This design was run with modified .lib files in place of the original ASAP7 PDK's. Gate delays, capacitances and power were changed (see the excerpt below), so these are not the results of the original ASAP7. The PDK's .lef, .gds and wire RC files are unchanged.

===== src/rtl/layernorm_variance_stage.sv =====
// LayerNorm statistics stage: streams one row of N signed activations, then
// presents the row mean and the sqrt radicand (variance + EPS) behind valid/ready.
module layernorm_variance_stage #(
  parameter int N          = 64,
  parameter int LOG2N      = 6,
  parameter int DATA_WIDTH = 16,
  parameter int FRAC_BITS  = 10,
  parameter int OUT_WIDTH  = 24,
  parameter int EPS        = 1
) (
  input  logic                         clk,
  input  logic                         rst_n,
  input  logic signed [DATA_WIDTH-1:0] x_in,
  input  logic                         x_valid,
  output logic                         x_ready,
  input  logic                         out_ready,
  output logic                         valid_out,
  output logic        [DATA_WIDTH-1:0] mean_out,
  output logic        [OUT_WIDTH-1:0]  radicand_out,
  output logic                         sat_out
);

  localparam int SUMW = DATA_WIDTH + LOG2N;
  localparam int PW   = 2 * DATA_WIDTH;
  localparam int SQW  = PW + LOG2N;
  localparam int DW   = PW + 2 * LOG2N + 1;

  // The radicand must carry the full Q.20 product fraction plus an integer bit.
  if (N != (1 << LOG2N) || OUT_WIDTH <= 2 * FRAC_BITS) begin : g_cfg_check
    $error("layernorm_variance_stage: inconsistent parameters");
  end

  typedef enum logic [1:0] {IDLE, ACCUM, FINISH, HOLD} state_t;
  state_t state, state_nxt;

  logic signed [SUMW-1:0] sum;
  logic        [SQW-1:0]  sumsq;
  logic        [LOG2N:0]  cnt, cnt_nxt;
  logic                   accept, first, last;

  logic signed [PW-1:0]   x_sq;
  logic signed [SUMW-1:0] x_ext;
  logic        [SQW-1:0]  sq_ext;

  assign x_ready = (state == IDLE) || (state == ACCUM);
  assign accept  = x_valid && x_ready;
  assign first   = (state == IDLE);
  assign cnt_nxt = first ? (LOG2N+1)'(1) : cnt + (LOG2N+1)'(1);
  assign last    = accept && (cnt_nxt == (LOG2N+1)'(N));

  assign x_sq   = x_in * x_in;
  assign x_ext  = {{LOG2N{x_in[DATA_WIDTH-1]}}, x_in};
  assign sq_ext = {{LOG2N{1'b0}}, x_sq};

  always_ff @(posedge clk or negedge rst_n) begin
    if (!rst_n) state <= IDLE;
    else        state <= state_nxt;
  end

  always_comb begin
    state_nxt = state;
    case (state)
      IDLE:    if (accept) state_nxt = last ? FINISH : ACCUM;
      ACCUM:   if (last)   state_nxt = FINISH;
      FINISH:  state_nxt = HOLD;
      HOLD:    if (out_ready) state_nxt = IDLE;
      default: state_nxt = IDLE;
    endcase
  end

  // First element of a row loads rather than adds, so nothing leaks across rows.
  always_ff @(posedge clk or negedge rst_n) begin
    if (!rst_n) begin
      sum   <= '0;
      sumsq <= '0;
      cnt   <= '0;
    end else if (accept) begin
      cnt <= cnt_nxt;
      if (first) begin
        sum   <= x_ext;
        sumsq <= sq_ext;
      end else begin
        sum   <= sum + x_ext;
        sumsq <= sumsq + sq_ext;
      end
    end
  end

  // N*sumsq - sum^2 is exact and non-negative; scaling by N^2 yields Q.20 variance.
  logic signed [DW-1:0] sum_w, sq_w, d;
  logic        [DW-1:0] variance, rad;
  logic                 sat;

  assign sum_w    = {{(DW-SUMW){sum[SUMW-1]}}, sum};
  assign sq_w     = {{(DW-SQW){1'b0}}, sumsq};
  assign d        = (sq_w <<< LOG2N) - sum_w * sum_w;
  assign variance = d >> (2 * LOG2N);
  assign rad      = variance + DW'(EPS);
  assign sat      = |rad[DW-1:OUT_WIDTH];

  always_ff @(posedge clk or negedge rst_n) begin
    if (!rst_n) begin
      valid_out    <= 1'b0;
      mean_out     <= '0;
      radicand_out <= '0;
      sat_out      <= 1'b0;
    end else if (state == FINISH) begin
      valid_out    <= 1'b1;
      mean_out     <= DATA_WIDTH'(sum >>> LOG2N);
      radicand_out <= sat ? {OUT_WIDTH{1'b1}} : rad[OUT_WIDTH-1:0];
      sat_out      <= sat;
    end else if (state == HOLD && out_ready) begin
      valid_out <= 1'b0;
    end
  end

endmodule


===== config.mk =====
export PLATFORM = asap7
export DESIGN_NAME = layernorm_variance_stage
export DESIGN_NICKNAME = d
export VERILOG_FILES = /design/src/rtl/layernorm_variance_stage.sv
export SDC_FILE = /design/constraint.sdc
export NUM_CORES = 2
export LEC_CHECK = 0
export BC_NLDM_LIB_FILES = /design/modified/asap7sc7p5t_AO_RVT_FF_nldm_211120.lib /design/modified/asap7sc7p5t_INVBUF_RVT_FF_nldm_220122.lib /design/modified/asap7sc7p5t_OA_RVT_FF_nldm_211120.lib /design/modified/asap7sc7p5t_SIMPLE_RVT_FF_nldm_211120.lib /design/modified/asap7sc7p5t_SEQ_RVT_FF_nldm_220123.lib
export BUFFER_PORTS_ARGS = -buffer_cell BUFx2_ASAP7_75t_R
export CAP_MARGIN = 5
export CORE_AREA = 1 1 31.3 31.5
export CORNER = BC
export DETAILED_ROUTE_END_ITERATION = 12
export DIE_AREA = 0 0 32.3 32.5
export PLACE_DENSITY = 0.74
export SLEW_MARGIN = 20
export SYNTH_ARGS = -nofsm -noshare
export SYNTH_HDL_FRONTEND = slang
export SYNTH_SLANG_ARGS = --single-unit

===== constraint.sdc =====
# times in ps, capacitances in fF
create_clock -name clk -period 2300 [get_ports clk]
set_input_delay 230 -clock clk [delete_from_list [all_inputs] [get_ports clk]]
set_output_delay 230 -clock clk [all_outputs]
set_load 1 [all_outputs]

===== asap7_excerpts/config.mk =====
# Some lines of asap7/config.mk
# A value set with ?= is a default, which the design's own settings replace.
export DONT_USE_CELLS          = *x1p*_ASAP7* *xp*_ASAP7*
export DONT_USE_CELLS          += SDF* ICG*
export IO_PLACER_H             ?= M4
export IO_PLACER_V             ?= M5
export PLACE_DENSITY ?= 0.60
export MIN_ROUTING_LAYER       ?= M2
export MIN_CLK_ROUTING_LAYER   ?= M4
export MAX_ROUTING_LAYER       ?= M7

===== asap7_excerpts/tech.lef =====
# Some lines of asap7/lef/asap7_tech_1x_201209.lef
LAYER M2
  TYPE ROUTING ;
  DIRECTION HORIZONTAL ;
  WIDTH 0.018 ;
  PITCH 0.045 0.036 ;
END M2
LAYER M3
  TYPE ROUTING ;
  DIRECTION VERTICAL ;
  PITCH 0.036 ;
  WIDTH 0.018 ;
END M3
LAYER M4
  TYPE ROUTING ;
  DIRECTION HORIZONTAL ;
  PITCH 0.048 ;
  WIDTH 0.024 ;
END M4
LAYER M5
  TYPE ROUTING ;
  DIRECTION VERTICAL ;
  PITCH 0.048 ;
  WIDTH 0.024 ;
END M5
LAYER M6
  TYPE ROUTING ;
  DIRECTION HORIZONTAL ;
  PITCH 0.064 ;
  WIDTH 0.032 ;
END M6
LAYER M7
  TYPE ROUTING ;
  DIRECTION VERTICAL ;
  PITCH 0.064 ;
  WIDTH 0.032 ;
  TYPE ROUTING ;
  DIRECTION VERTICAL ;
END M7
# Some lines of asap7/lef/asap7sc7p5t_28_R_1x_220121a.lef
SITE asap7sc7p5t
  CLASS CORE ;
  SIZE 0.054 BY 0.270 ;
END asap7sc7p5t

===== asap7_excerpts/setRC.tcl =====
# Some lines of asap7/setRC.tcl
# Resistance in kohm and capacitance in fF, per um of wire. Final timing uses extracted values instead.
set_layer_rc -layer M2 -resistance 4.62311E-02 -capacitance 1.84542E-01
set_layer_rc -layer M3 -resistance 3.63251E-02 -capacitance 1.53955E-01
set_layer_rc -layer M4 -resistance 2.03083E-02 -capacitance 1.89434E-01
set_layer_rc -layer M5 -resistance 1.93005E-02 -capacitance 1.71593E-01
set_layer_rc -layer M6 -resistance 1.18619E-02 -capacitance 1.76146E-01
set_layer_rc -layer M7 -resistance 1.25311E-02 -capacitance 1.47030E-01
set_wire_rc -signal -resistance 3.23151E-02 -capacitance 1.73323E-01
set_wire_rc -clock -resistance 5.13971E-02 -capacitance 1.44549E-01

===== asap7_excerpts/modified/cells.lib =====
/* Modified .lib (not the original ASAP7 values) */
/* Excerpt of the modified library that the flow read. It holds, for a selection of cell families,
   the type with the most instances after synthesis. Some cells of the worst setup path after layout
   are included. Delay tables are given for some arcs of that path, cut to the rows and columns near
   its slews and loads. Where several tables fit an arc's edges, the slowest sets its delay; tables
   that set no delay on this path are left out. Further tables are examples, with their first few
   index points only. Units and nominal conditions, the same in each file, are given once. Other
   cells, attributes and tables are omitted. */
/* /design/modified/asap7sc7p5t_AO_RVT_FF_nldm_211120.lib (modified) */
library (asap7sc7p5t_AO_RVT_FF_nldm_211120) {
  delay_model : table_lookup;
  capacitive_load_unit (1,ff);
  leakage_power_unit : "1pW";
  time_unit : "1ps";
  voltage_unit : "1V";
  nom_voltage : 0.77;
  lu_table_template (delay_template_7x7_x1) {
    variable_1 : input_net_transition;
    variable_2 : total_output_net_capacitance;
  }
  cell (AO21x1_ASAP7_75t_R) {
    area : 0.08748;
    leakage_power () {
      value : 73.8136;
    }
    pin (Y) {
      direction : output;
      function : "(A1 * A2) + (B)";
    }
    pin (A1) {
      direction : input;
      capacitance : 0.638608;
    }
    pin (A2) {
      direction : input;
      capacitance : 0.653198;
    }
    pin (B) {
      direction : input;
      capacitance : 0.653497;
    }
  }
  cell (AO221x1_ASAP7_75t_R) {
    area : 0.1458;
    pin (Y) {
      direction : output;
      function : "(A1 * A2) + (B1 * B2) + (C)";
      timing () {
        related_pin : "B2";
        timing_sense : positive_unate;
        timing_type : combinational;
        when : "(A1 * !A2 * B1 * !C)";
        cell_fall (delay_template_7x7_x1) {
          index_1 ("10, 20");
          index_2 ("1.44, 2.88");
          values ( \
            "27.8179, 32.8886", \
            "31.3051, 36.358" \
          );
        }
      }
    }
    pin (A1) {
      direction : input;
      capacitance : 0.54013;
    }
    pin (A2) {
      direction : input;
      capacitance : 0.504918;
    }
    pin (B1) {
      direction : input;
      capacitance : 0.587548;
    }
    pin (B2) {
      direction : input;
      capacitance : 0.553714;
    }
    pin (C) {
      direction : input;
      capacitance : 0.550444;
    }
  }
}
/* /design/modified/asap7sc7p5t_INVBUF_RVT_FF_nldm_220122.lib (modified) */
library (asap7sc7p5t_INVBUF_RVT_FF_nldm_211120) {
  lu_table_template (delay_template_7x7_x1) {
    variable_1 : input_net_transition;
    variable_2 : total_output_net_capacitance;
  }
  power_lut_template (power_template_7x7_x1) {
    variable_1 : input_transition_time;
    variable_2 : total_output_net_capacitance;
  }
  cell (BUFx2_ASAP7_75t_R) {
    area : 0.0729;
    leakage_power () {
      value : 61.7548;
    }
    pin (Y) {
      direction : output;
      function : "A";
    }
    pin (A) {
      direction : input;
      capacitance : 0.559731;
    }
  }
  cell (BUFx3_ASAP7_75t_R) {
    area : 0.08748;
    pin (Y) {
      direction : output;
      function : "A";
      timing () {
        related_pin : "A";
        timing_sense : positive_unate;
        timing_type : combinational;
        cell_rise (delay_template_7x7_x1) {
          index_1 ("5, 10");
          index_2 ("23.04, 46.08, 92.16");
          values ( \
            "44.4721, 73.0222, 130.009", \
            "46.5577, 75.1034, 132.093" \
          );
        }
      }
    }
    pin (A) {
      direction : input;
      capacitance : 0.672708;
    }
  }
  cell (INVx1_ASAP7_75t_R) {
    area : 0.04374;
    leakage_power () {
      value : 22.8313;
    }
    pin (Y) {
      direction : output;
      function : "!A";
      timing () {
        related_pin : "A";
        timing_sense : negative_unate;
        timing_type : combinational;
        cell_fall (delay_template_7x7_x1) {
          index_1 ("80, 160, 320");
          index_2 ("11.52, 23.04, 46.08");
          values ( \
            "75.3097, 113.766, 189.807", \
            "98.6025, 148.604, 226.226", \
            "128.585, 194.71, 294.542" \
          );
        }
      }
      internal_power () {
        related_pin : "A";
        rise_power (power_template_7x7_x1) {
          index_1 ("5, 10, 20");
          index_2 ("0.72, 1.44, 2.88");
          values ( \
            "0.210754, 0.217057, 0.222229", \
            "0.20292, 0.206713, 0.210553", \
            "0.205656, 0.207139, 0.208375" \
          );
        }
      }
    }
    pin (A) {
      direction : input;
      capacitance : 0.724739;
    }
  }
}
/* /design/modified/asap7sc7p5t_OA_RVT_FF_nldm_211120.lib (modified) */
library (asap7sc7p5t_OA_RVT_FF_nldm_211120) {
  lu_table_template (delay_template_7x7_x1) {
    variable_1 : input_net_transition;
    variable_2 : total_output_net_capacitance;
  }
  cell (OA21x2_ASAP7_75t_R) {
    area : 0.10206;
    leakage_power () {
      value : 131.416;
    }
    pin (Y) {
      direction : output;
      function : "(A1 * B) + (A2 * B)";
    }
    pin (A1) {
      direction : input;
      capacitance : 0.593623;
    }
    pin (A2) {
      direction : input;
      capacitance : 0.62255;
    }
    pin (B) {
      direction : input;
      capacitance : 0.610868;
    }
  }
  cell (OAI21x1_ASAP7_75t_R) {
    area : 0.11664;
    pin (Y) {
      direction : output;
      function : "(!A1 * !A2) + (!B)";
      timing () {
        related_pin : "A1";
        timing_sense : negative_unate;
        timing_type : combinational;
        cell_rise (delay_template_7x7_x1) {
          index_1 ("10, 20, 40, 80");
          index_2 ("0.72, 1.44, 2.88");
          values ( \
            "9.12952, 11.0154, 14.7337", \
            "11.6419, 13.9745, 17.9575", \
            "15.0582, 18.0923, 23.2044", \
            "19.9028, 23.8258, 30.5066" \
          );
        }
      }
    }
    pin (A1) {
      direction : input;
      capacitance : 1.18964;
    }
    pin (A2) {
      direction : input;
      capacitance : 1.03576;
    }
    pin (B) {
      direction : input;
      capacitance : 1.32373;
    }
  }
}
/* /design/modified/asap7sc7p5t_SIMPLE_RVT_FF_nldm_211120.lib (modified) */
library (asap7sc7p5t_SIMPLE_RVT_FF_nldm_250407) {
  lu_table_template (delay_template_7x7) {
    variable_1 : input_net_transition;
    variable_2 : total_output_net_capacitance;
  }
  power_lut_template (power_template_7x7) {
    variable_1 : input_transition_time;
    variable_2 : total_output_net_capacitance;
  }
  cell (AND2x2_ASAP7_75t_R) {
    area : 0.08748;
    cell_leakage_power : 52.092;
    leakage_power () {
      value : 52.092;
    }
    pin (Y) {
      direction : output;
      function : "(A * B)";
    }
    pin (A) {
      direction : input;
      capacitance : 0.63339;
    }
    pin (B) {
      direction : input;
      capacitance : 0.646252;
    }
  }
  cell (AND4x2_ASAP7_75t_R) {
    area : 0.11664;
    pin (Y) {
      direction : output;
      function : "(A * B * C * D)";
      timing () {
        related_pin : "C";
        timing_sense : positive_unate;
        timing_type : combinational;
        cell_fall (delay_template_7x7) {
          index_1 ("5, 10, 20");
          index_2 ("5.76, 11.52, 23.04");
          values ( \
            "22.1301, 30.1112, 45.7213", \
            "24.1307, 32.1153, 47.7333", \
            "27.8629, 35.854, 51.4745" \
          );
        }
      }
    }
    pin (A) {
      direction : input;
      capacitance : 0.73567;
    }
    pin (B) {
      direction : input;
      capacitance : 0.687279;
    }
    pin (C) {
      direction : input;
      capacitance : 0.684731;
    }
    pin (D) {
      direction : input;
      capacitance : 0.70459;
    }
  }
  cell (FAx1_ASAP7_75t_R) {
    area : 0.20412;
    cell_leakage_power : 136.704;
    leakage_power () {
      value : 136.704;
    }
    pin (CON) {
      direction : output;
      function : "(!A * !B) + (!A * !CI) + (!B * !CI)";
      internal_power () {
        related_pin : "CI";
        rise_power (power_template_7x7) {
          index_1 ("5, 10");
          index_2 ("0.72, 1.44");
          values ( \
            "0.518692, 0.522265", \
            "0.511059, 0.516661" \
          );
        }
      }
    }
    pin (SN) {
      direction : output;
      function : "(A * B * !CI) + (A * !B * CI) + (!A * B * CI) + (!A * !B * !CI)";
      timing () {
        related_pin : "A";
        timing_sense : positive_unate;
        timing_type : combinational;
        when : "(B * !CI)";
        cell_fall (delay_template_7x7) {
          index_1 ("5, 10");
          index_2 ("0.72, 1.44, 2.88");
          values ( \
            "23.1404, 30.9233, 46.3425", \
            "24.2802, 32.0944, 47.5365" \
          );
        }
      }
    }
    pin (A) {
      direction : input;
      capacitance : 1.63462;
    }
    pin (B) {
      direction : input;
      capacitance : 1.79358;
    }
    pin (CI) {
      direction : input;
      capacitance : 1.32103;
    }
  }
  cell (NAND2x1_ASAP7_75t_R) {
    area : 0.08748;
    cell_leakage_power : 72.2926;
    leakage_power () {
      value : 72.2926;
    }
    pin (Y) {
      direction : output;
      function : "(!A) + (!B)";
      timing () {
        related_pin : "A";
        timing_sense : negative_unate;
        timing_type : combinational;
        cell_rise (delay_template_7x7) {
          index_1 ("5, 10, 20");
          index_2 ("0.72, 1.44");
          values ( \
            "6.7468, 8.48876", \
            "8.17276, 9.92513", \
            "10.696, 12.7811" \
          );
        }
      }
    }
    pin (A) {
      direction : input;
      capacitance : 1.08977;
    }
    pin (B) {
      direction : input;
      capacitance : 1.09136;
    }
  }
  cell (NOR2x1_ASAP7_75t_R) {
    area : 0.08748;
    cell_leakage_power : 33.4872;
    leakage_power () {
      value : 33.4872;
    }
    pin (Y) {
      direction : output;
      function : "(!A * !B)";
      timing () {
        related_pin : "B";
        timing_sense : negative_unate;
        timing_type : combinational;
        cell_rise (delay_template_7x7) {
          index_1 ("160, 320");
          index_2 ("0.72, 1.44, 2.88");
          values ( \
            "16.1527, 21.4429, 30.0022", \
            "20.9125, 27.8035, 38.9331" \
          );
        }
      }
    }
    pin (A) {
      direction : input;
      capacitance : 1.30733;
    }
    pin (B) {
      direction : input;
      capacitance : 1.32503;
    }
  }
  cell (OR2x2_ASAP7_75t_R) {
    area : 0.08748;
    cell_leakage_power : 63.0114;
    leakage_power () {
      value : 63.0114;
    }
    pin (Y) {
      direction : output;
      function : "(A) + (B)";
    }
    pin (A) {
      direction : input;
      capacitance : 0.688943;
    }
    pin (B) {
      direction : input;
      capacitance : 0.68645;
    }
  }
  cell (OR3x1_ASAP7_75t_R) {
    area : 0.08748;
    pin (Y) {
      direction : output;
      function : "(A) + (B) + (C)";
      timing () {
        related_pin : "C";
        timing_sense : positive_unate;
        timing_type : combinational;
        cell_fall (delay_template_7x7) {
          index_1 ("10, 20, 40");
          index_2 ("1.44, 2.88");
          values ( \
            "22.5026, 26.6331", \
            "24.1428, 28.2752", \
            "26.6992, 30.9509" \
          );
        }
      }
    }
    pin (A) {
      direction : input;
      capacitance : 0.784434;
    }
    pin (B) {
      direction : input;
      capacitance : 0.735824;
    }
    pin (C) {
      direction : input;
      capacitance : 0.775522;
    }
  }
  cell (TIEHIx1_ASAP7_75t_R) {
    area : 0.04374;
    cell_leakage_power : 0.492962;
    leakage_power () {
      value : 0.492962;
    }
    pin (H) {
      direction : output;
      function : "1";
    }
  }
  cell (XNOR2x2_ASAP7_75t_R) {
    area : 0.16038;
    cell_leakage_power : 111.143;
    leakage_power () {
      value : 111.143;
    }
    pin (Y) {
      direction : output;
      function : "(A * B) + (!A * !B)";
      timing () {
        related_pin : "B";
        timing_sense : negative_unate;
        timing_type : combinational;
        when : "!A";
        cell_fall (delay_template_7x7) {
          index_1 ("20, 40, 80");
          index_2 ("1.44, 2.88, 5.76");
          values ( \
            "24.6267, 26.9326, 30.724", \
            "26.9788, 29.2636, 33.0224", \
            "30.2715, 32.5389, 36.3135" \
          );
        }
      }
      internal_power () {
        related_pin : "B";
        rise_power (power_template_7x7) {
          index_1 ("5, 10, 20");
          index_2 ("1.44, 2.88, 5.76");
          values ( \
            "1.81939, 1.8481, 1.87247", \
            "1.80201, 1.829, 1.85486", \
            "1.79147, 1.81901, 1.84511" \
          );
        }
      }
    }
    pin (A) {
      direction : input;
      capacitance : 1.08224;
    }
    pin (B) {
      direction : input;
      capacitance : 1.01434;
    }
  }
}
/* /design/modified/asap7sc7p5t_SEQ_RVT_FF_nldm_220123.lib (modified) */
library (asap7sc7p5t_SEQ_RVT_FF_nldm_220123) {
  lu_table_template (delay_template_7x7) {
    variable_1 : input_net_transition;
    variable_2 : total_output_net_capacitance;
  }
  cell (DFFASRHQNx1_ASAP7_75t_R) {
    area : 0.37908;
    leakage_power () {
      value : 114.403;
    }
    pin (QN) {
      direction : output;
      function : "IQN";
      timing () {
        related_pin : "CLK";
        timing_sense : non_unate;
        timing_type : rising_edge;
        cell_rise (delay_template_7x7) {
          index_1 ("5, 10, 20");
          index_2 ("0.72, 1.44");
          values ( \
            "36.5745, 40.071", \
            "38.0744, 41.581", \
            "40.7551, 44.2621" \
          );
        }
      }
    }
    pin (CLK) {
      direction : input;
      capacitance : 0.578625;
    }
    pin (D) {
      direction : input;
      capacitance : 0.716943;
    }
    pin (RESETN) {
      direction : input;
      capacitance : 0.923345;
    }
    pin (SETN) {
      direction : input;
      capacitance : 1.33913;
    }
    ff (IQN,IQNN) {
      clear : "!SETN";
      clocked_on : "CLK";
      next_state : "!D";
      preset : "!RESETN";
    }
  }
}

The following results are with the modified .lib, not the original.
Word level (Yosys, flattened, before mapping)
Index checks and enable logic that the tools add are counted.
{"block": "totals", "regBits": 111, "output_inout_bits": 43}
{"block": "classes", "addsub": 5, "multipliers": 2, "n_eq_ne": 7, "n_mux": 11, "reduce_logical": 8}
{"operator": "45-bit by 44-bit subtractor with 45-bit output", "n": 1}
{"operator": "22-bit by 22-bit multiplier with 44-bit output", "n": 1}
{"operator": "38-bit by 32-bit adder with 38-bit output", "n": 1}
{"operator": "38-bit two-way mux", "n": 1}
{"operator": "33-bit by 1-bit adder with 34-bit output, second input constant", "n": 1}
{"operator": "16-bit by 16-bit multiplier with 32-bit output", "n": 1}
{"operator": "24-bit two-way mux", "n": 1}
{"operator": "22-bit by 16-bit adder with 22-bit output", "n": 1}
{"operator": "22-bit two-way mux", "n": 1}
{"operator": "21-bit OR reduction", "n": 1}
{"operator": "2-bit two-way mux", "n": 4}
{"operator": "2-bit case mux with 4 select lines", "n": 1}
{"operator": "7-bit by 1-bit adder with 7-bit output, second input constant", "n": 1}
{"operator": "7-bit == test, second input constant", "n": 1}
{"operator": "7-bit two-way mux", "n": 1}
{"operator": "2-bit == test, second input constant", "n": 2}
{"operator": "2-bit inequality test, second input constant", "n": 2}
{"operator": "1-bit logical AND", "n": 3}
{"operator": "3-bit AND reduction", "n": 1}
{"operator": "2-bit by 1-bit == test with 1-bit output, second input constant", "n": 1}
{"operator": "2-bit logical NOT", "n": 1}
{"operator": "1-bit two-way mux", "n": 2}
{"operator": "2-bit by 1-bit inequality test with 1-bit output, second input constant", "n": 1}
{"operator": "2-bit nonzero test", "n": 1}
{"operator": "1-bit logical OR", "n": 1}

Longest topological paths before layout
{"block": "depth", "ltp_word": 7, "depth_mapped": 37, "ltp_nobuf": 31}

Worst setup path after synthesis
Ideal clock, no wire load.
{"block": "synth_path", "path_type": "input port to flip-flop", "startpoint": "input x_in[6]", "endpoint": "register sumsq[33]", "setup_ps": 14.6, "t_arrival_ps": 1093.5, "required_time_ps": 2285.4, "path_slack_ps": 1191.8, "stages": 33, "path_buffers": 3, "cell_sequence": "BUFx2 -> BUFx2 -> BUFx2 -> AND2x2 -> FAx1 -> INVx1 -> FAx1 -> INVx1 -> FAx1 -> INVx1 -> FAx1 -> INVx1 -> FAx1 -> INVx1 -> FAx1 -> AND2x2 -> OR3x1 -> OR3x1 -> AO21x1 -> AO21x1 -> XNOR2x2 -> XNOR2x2 -> OR5x1 -> AO21x1 -> OA211x2 -> AOI211x1 -> AO31x2 -> AO22x1 -> OA211x2 -> OA31x2 -> OA211x2 -> XNOR2x2 -> AND2x2"}
{"block": "synth_between", "elab_chain_cells": 3}
{"element": "from (decl)", "line": "13", "source": "input logic signed [DATA_WIDTH-1:0] x_in,"}
{"element": "16-bit by 16-bit multiplier with 32-bit output", "line": "51", "source": "assign x_sq = x_in * x_in;"}
{"element": "38-bit by 32-bit adder with 38-bit output", "line": "84", "source": "sumsq <= sumsq + sq_ext;"}
{"element": "38-bit two-way mux", "line": "79", "source": "if (first) begin"}
{"element": "to (signal assigned)", "line": "81", "source": "sumsq <= sq_ext;"}
{"element": "to (signal assigned)", "line": "84"}
{"element": "to (decl)", "line": "37", "source": "logic [SQW-1:0] sumsq;"}
Every way passes these cells.
A chain may end at the register's enable or synchronous reset.

Final worst setup path
{"block": "layout_path", "startpoint": "input x_in[15]", "endpoint": "register sumsq[36]"}
The elaborated chain is that of the path after synthesis.

Use of the excerpt's cells after synthesis
{"cell_type": "INVx1", "n": 1058, "total_area_um2": 46.277}
{"cell_type": "FAx1", "n": 570, "total_area_um2": 116.348}
{"cell_type": "XNOR2x2", "n": 381, "total_area_um2": 61.105}
{"cell_type": "AND2x2", "n": 230, "total_area_um2": 20.120}
{"cell_type": "AO21x1", "n": 221, "total_area_um2": 19.333}
{"cell_type": "BUFx2", "n": 212, "total_area_um2": 15.455}
{"cell_type": "OR2x2", "n": 211, "total_area_um2": 18.458}
{"cell_type": "NAND2x1", "n": 170, "total_area_um2": 14.872}
{"cell_type": "NOR2x1", "n": 162, "total_area_um2": 14.172}
{"cell_type": "OA21x2", "n": 122, "total_area_um2": 12.451}
{"cell_type": "DFFASRHQNx1", "n": 111, "total_area_um2": 42.078}
{"cell_type": "OR3x1", "n": 99, "total_area_um2": 8.661}
{"cell_type": "OAI21x1", "n": 73, "total_area_um2": 8.515}
{"cell_type": "AO221x1", "n": 31, "total_area_um2": 4.520}
{"cell_type": "BUFx3", "n": 5, "total_area_um2": 0.437}
{"cell_type": "AND4x2", "n": 1, "total_area_um2": 0.117}
{"cell_type": "TIEHIx1", "n": 1, "total_area_um2": 0.044}
{"cell_type": "types not in the excerpt (31)", "n": 710, "total_area_um2": 97.117}
{"cell_type": "total", "n": 4368, "total_area_um2": 500.079}

Slew, load and delay along the final worst setup path
With extracted wires. A load is pins plus wire; the timer also models wire resistance, so a delay can differ from the table's value at that load.
{"block": "layout_launch", "path_type": "input port to flip-flop", "port_arrival_ps": 230.0}
{"cell_type": "BUFx2", "arc": "A to Y", "edges": "rise to rise", "input_wire_delay_ps": 0.0, "in_slew_ps": 0.1, "fanout": 1, "output_load_fF": 0.82, "arc_delay_ps": 14.5}
{"cell_type": "BUFx3", "arc": "A to Y", "edges": "rise to rise", "input_wire_delay_ps": 0.1, "in_slew_ps": 8.0, "fanout": 62, "output_load_fF": 60.04, "arc_delay_ps": 75.1}
{"cell_type": "INVx1", "arc": "A to Y", "edges": "rise to fall", "input_wire_delay_ps": 21.5, "in_slew_ps": 201.4, "fanout": 14, "output_load_fF": 16.94, "arc_delay_ps": 130.1}
{"cell_type": "NOR2x1", "arc": "B to Y", "edges": "fall to rise", "input_wire_delay_ps": 1.7, "in_slew_ps": 186.5, "fanout": 2, "output_load_fF": 2.03, "arc_delay_ps": 26.1}
{"cell_type": "XNOR2x2", "arc": "B to Y", "edges": "rise to fall", "input_wire_delay_ps": 0.1, "in_slew_ps": 37.2, "fanout": 1, "output_load_fF": 1.72, "arc_delay_ps": 27.0}
{"cell_type": "FAx1", "arc": "A to SN", "edges": "fall to fall", "input_wire_delay_ps": 0.1, "in_slew_ps": 8.6, "fanout": 1, "output_load_fF": 0.86, "arc_delay_ps": 25.4}
{"cell_type": "INVx1", "arc": "A to Y", "edges": "fall to rise", "input_wire_delay_ps": 0.1, "in_slew_ps": 18.5, "fanout": 1, "output_load_fF": 1.82, "arc_delay_ps": 17.4}
{"cell_type": "FAx1", "arc": "B to SN", "edges": "rise to fall", "input_wire_delay_ps": 0.1, "in_slew_ps": 22.2, "fanout": 1, "output_load_fF": 0.79, "arc_delay_ps": 27.3}
{"cell_type": "INVx1", "arc": "A to Y", "edges": "fall to rise", "input_wire_delay_ps": 0.0, "in_slew_ps": 18.9, "fanout": 1, "output_load_fF": 1.82, "arc_delay_ps": 17.6}
{"cell_type": "FAx1", "arc": "B to SN", "edges": "rise to fall", "input_wire_delay_ps": 0.1, "in_slew_ps": 22.3, "fanout": 1, "output_load_fF": 0.78, "arc_delay_ps": 27.2}
{"cell_type": "INVx1", "arc": "A to Y", "edges": "fall to rise", "input_wire_delay_ps": 0.1, "in_slew_ps": 21.1, "fanout": 1, "output_load_fF": 1.82, "arc_delay_ps": 18.4}
{"cell_type": "FAx1", "arc": "B to SN", "edges": "rise to fall", "input_wire_delay_ps": 0.0, "in_slew_ps": 23.1, "fanout": 1, "output_load_fF": 0.76, "arc_delay_ps": 27.2}
{"cell_type": "[... 9 more ...]"}
{"cell_type": "XOR2x2", "arc": "A to Y", "edges": "fall to rise", "input_wire_delay_ps": 0.2, "in_slew_ps": 10.4, "fanout": 10, "output_load_fF": 9.50, "arc_delay_ps": 32.4}
{"cell_type": "XNOR2x2", "arc": "B to Y", "edges": "rise to fall", "input_wire_delay_ps": 0.3, "in_slew_ps": 30.8, "fanout": 1, "output_load_fF": 0.80, "arc_delay_ps": 24.9}
{"cell_type": "OR3x1", "arc": "A to Y", "edges": "fall to fall", "input_wire_delay_ps": 0.0, "in_slew_ps": 7.3, "fanout": 2, "output_load_fF": 2.06, "arc_delay_ps": 22.2}
{"cell_type": "OR3x1", "arc": "C to Y", "edges": "fall to fall", "input_wire_delay_ps": 0.1, "in_slew_ps": 15.1, "fanout": 2, "output_load_fF": 1.96, "arc_delay_ps": 24.8}
{"cell_type": "AO221x1", "arc": "B2 to Y", "edges": "fall to fall", "input_wire_delay_ps": 0.1, "in_slew_ps": 14.6, "fanout": 2, "output_load_fF": 1.96, "arc_delay_ps": 31.2}
{"cell_type": "AO221x1", "arc": "B1 to Y", "edges": "fall to fall", "input_wire_delay_ps": 0.1, "in_slew_ps": 18.1, "fanout": 7, "output_load_fF": 6.70, "arc_delay_ps": 45.7}
{"cell_type": "OR4x1", "arc": "C to Y", "edges": "fall to fall", "input_wire_delay_ps": 1.0, "in_slew_ps": 47.1, "fanout": 1, "output_load_fF": 0.75, "arc_delay_ps": 30.6}
{"cell_type": "AND4x1", "arc": "C to Y", "edges": "fall to fall", "input_wire_delay_ps": 0.1, "in_slew_ps": 10.4, "fanout": 3, "output_load_fF": 1.89, "arc_delay_ps": 18.9}
{"cell_type": "AO221x1", "arc": "A2 to Y", "edges": "fall to fall", "input_wire_delay_ps": 0.1, "in_slew_ps": 14.2, "fanout": 1, "output_load_fF": 0.83, "arc_delay_ps": 27.7}
{"cell_type": "AND4x2", "arc": "C to Y", "edges": "fall to fall", "input_wire_delay_ps": 0.1, "in_slew_ps": 11.0, "fanout": 6, "output_load_fF": 6.67, "arc_delay_ps": 25.0}
{"cell_type": "OAI21x1", "arc": "A1 to Y", "edges": "fall to rise", "input_wire_delay_ps": 1.5, "in_slew_ps": 24.4, "fanout": 1, "output_load_fF": 0.92, "arc_delay_ps": 13.1}
{"cell_type": "AND3x1", "arc": "C to Y", "edges": "rise to rise", "input_wire_delay_ps": 0.1, "in_slew_ps": 15.6, "fanout": 1, "output_load_fF": 0.76, "arc_delay_ps": 21.6}
{"block": "layout_path_end", "t_arrival_ps": 1197.5, "required_time_ps": 2355.0, "path_slack_ps": 1157.5}

The following results are with the modified .lib, not the original.
==> results by group <==
Cells and area
  • Register Area: 42.08 um2
  • Multi-input logic area: 394.5 um2
  • Fillers: 4887
  • Final net count: 4951
  • Share of layout cells above drive strength 1: 0.3447
  • Ant diodes: 0
  • Area growth syn-to-layout: 1.190%

Routing
  • WL/cell: 2.137 um
  • DRT M2 WL: 3421 um
  • Drt total wl: 9930 um
  • Via count: 34259
  • Iteration-0 DRC count of the detailed router: 850
  • DR WL M4: 1366 um
  • Vias/cell: 7.372
  • Post-route antenna net violation count: 0
  • M3 WL: 5006 um
  • Post-route DRC violation count: 0
  • First-pass iteration count of the detailed router: 4

CTS
  • Skew-Pair Late Insertion Delay: 71 ps
  • Clk slew on worst S/H paths: 30 ps
  • H-Tree Depth: 3
  • CTS sink count: 111
  • Hold-fix buffers, CTS: 0
  • Clock root buffer: BUFx8
  • CTS buffer count: 9
  • CTS tree: built
  • CTS-repair resized insts: 0
  • Clock Path Buffers: 2
  • Postcts setup bufs: 0

Timing
  • Worst-margin pin slew: 221.8 ps
  • Sum Neg Setup Slack: 0 ps
  • Max Slew Vio Count: 0
  • Max-slew headroom: 0.3070
  • Endpoints failing setup: 0
  • RSZ-0062 raised after global routing: no
  • Clk_skew: 6.468 ps
  • Fin crit period: 1143 ps
  • FMAX: 875.3 MHz
  • Fin crit share: 0.4967
  • Fin. Hold Viols: 0

Synth
  • Post-Syn Instances: 4368
  • Synthesized area: 500.1 um2
  • Most used DFF post-synth: DFFASRHQNx1
  • Yosys warning count: 1
  • Flops & latches, synth: 111
  • Distinct cells, synth: 48
  • Synth Area per Inst: 0.1145 um2
  • Most frequent cells after synthesis: INVx1 (1058), FAx1 (570), XNOR2x2 (381)
  • Sequential-to-total area share from yosys stat: 0.08414
  • Cell taking the most area after synthesis: FAx1
  • Count leader, synth: INVx1
  • Post-synth ARST share: 1.000
  • Top cells by area, synth: FAx1 (23%), XNOR2x2 (12%), INVx1 (9.3%)
  • Share of the synthesized area in the top cell type: 0.2327

Status
  • Status: completed

Worst setup path
  • Crit path arrival time: 1197 ps
  • Crit path max fanout: 62
  • CP max stage delay: 130 ps
  • Startpoint types: primary input
  • Critical Path Sink Type: flip-flop
  • Setup CP Type: in2reg
  • CP max-delay cell: INVx1
  • Data required, critical path: 2355 ps

Die
  • Die height: 32.50 um
  • Die area: 0.001050 mm2
  • Starting density of the core: 0.5469
  • Die width: 32.30 um
  • Num ports: 63
  • Core Footprint: 914.5 um2
  • FP Rows: 112

Placement
  • # port buffers: 62
  • DP HPWL: 8051 um
  • RD Place Congestion: 0.6075

Global routing
  • Largest net degree at the start of global routing: 63
  • First-pass GRT wire length: 16120 um
  • Overall routing resource usage: 0.1164
  • Vias in the first global route: 31899
  • GRT Residual Overflow: 0

Run
  • MaxCap Viol Count: 0

Min path
  • Worst min path class: reg2reg
-- routing by layer --
layer / up-vias / part of all wire / GRT usage
M1: 12048 / - / -
M2: 19654 / 0.34 / 0.2874
M3: 2428 / 0.50 / 0.2399
M4: 125 / 0.14 / 0.02557
M5: 4 / 0.014 / 0.01371
M6: 0 / 0 / 0
M7: - / 0 / 0
-- final cells by class --
type                            count  share of cell area
Clock inverter                      7            0.001786
Timing Repair Buffer               94             0.01464
Multi-Input combinational cell   2974              0.7796
Clock buffer                        9            0.003112
Sequential cell                   111             0.08315
Inverter                         1060             0.09194
Tie cell                          111            0.009595
Tap cell                          281             0.01619
-- placed cells by master (no fill, tap or decap), drive strengths merged, types with 12 or more instances in the layout --
| master | synthesis | layout |
|---|---|---|
| BUF | 222 | 103 |
| TIEHI | 1 | 111 |
| AO221 | 31 | 31 |
| OR2 | 211 | 211 |
| OA211 | 43 | 43 |
| OA31 | 32 | 32 |
| AO22 | 14 | 14 |
| OR3 | 99 | 99 |
| AND2 | 230 | 230 |
| FA | 570 | 570 |
| NAND2 | 170 | 170 |
| AO21 | 221 | 221 |
| OA21 | 122 | 122 |
| AND3 | 79 | 79 |
| MAJ | 191 | 191 |
| OR4 | 21 | 21 |
| DFFASRHQN | 111 | 111 |
| AO32 | 52 | 52 |
| INV | 1060 | 1066 |
| AND4 | 12 | 12 |
| XNOR2 | 382 | 382 |
| NOR2 | 163 | 163 |
| AOI21 | 36 | 36 |
| XOR2 | 150 | 150 |
| OAI21 | 73 | 73 |
-- stage by stage --
step           utilization  setup slack (ps)  cells  hold WS [ps]  cell area [um2]
3_5_place_dp        0.5507              1096   4631         48.11            503.5
2_1_floorplan            -              1192   4478         46.48            504.9
6_report            0.5534              1157   4647         49.08            506.0
5_1_grt             0.5534              1127   4647         51.14            506.0
4_1_cts             0.5534              1173   4647         49.09            506.0
3_3_place_gp        0.5507              1102   4631         47.39            503.5
-- worst paths after layout --
kind                       startpoint  slack [ps]         endpoint  cells past startpoint
max                          x_in[15]        1157        sumsq[36]                     32
min                         valid_out          49        valid_out                      2
max reg2reg                   sum[21]        1223          sat_out                     30
min reg2reg                 valid_out          49        valid_out                      2
max in group asynchronous       rst_n        1918      mean_out[0]                      2
min in group asynchronous       rst_n         195  radicand_out[0]                      1
-- registers in the layout, indices dropped and copies added (netlist names) --
| signal | flops |
|---|---|
| radicand_out | 24 |
| sat_out | 1 |
| state | 2 |
| sumsq | 38 |
| valid_out | 1 |
| cnt | 7 |
| mean_out | 16 |
| sum | 22 |
-- worst max-delay path, delay by kind of cell --
kind,cells,cell delay [ps]
compound gates,6,150
fa+ha+maj,7,192
buf+inv,7,291
simple gates,8,191
xor+xnor,4,115
-- kinds of logic after synthesis --
| kind of cell | Yosys count | share of synthesized area |
|---|---|---|
| buffers and inverters | 1282 | 0.1269 |
| AND/OR/NAND/NOR | 1009 | 0.1804 |
| adder cells (fa/ha/maj) | 761 | 0.2828 |
| AO/OA/AOI/OAI | 672 | 0.1550 |
| XOR/XNOR | 532 | 0.1706 |
| flip-flops | 111 | 0.08414 |
| other | 1 | 0.00008747 |
Power is left out: the tool's default activity adds up to more than one toggle a clock period on the data nets, which glitch-free logic cannot reach.
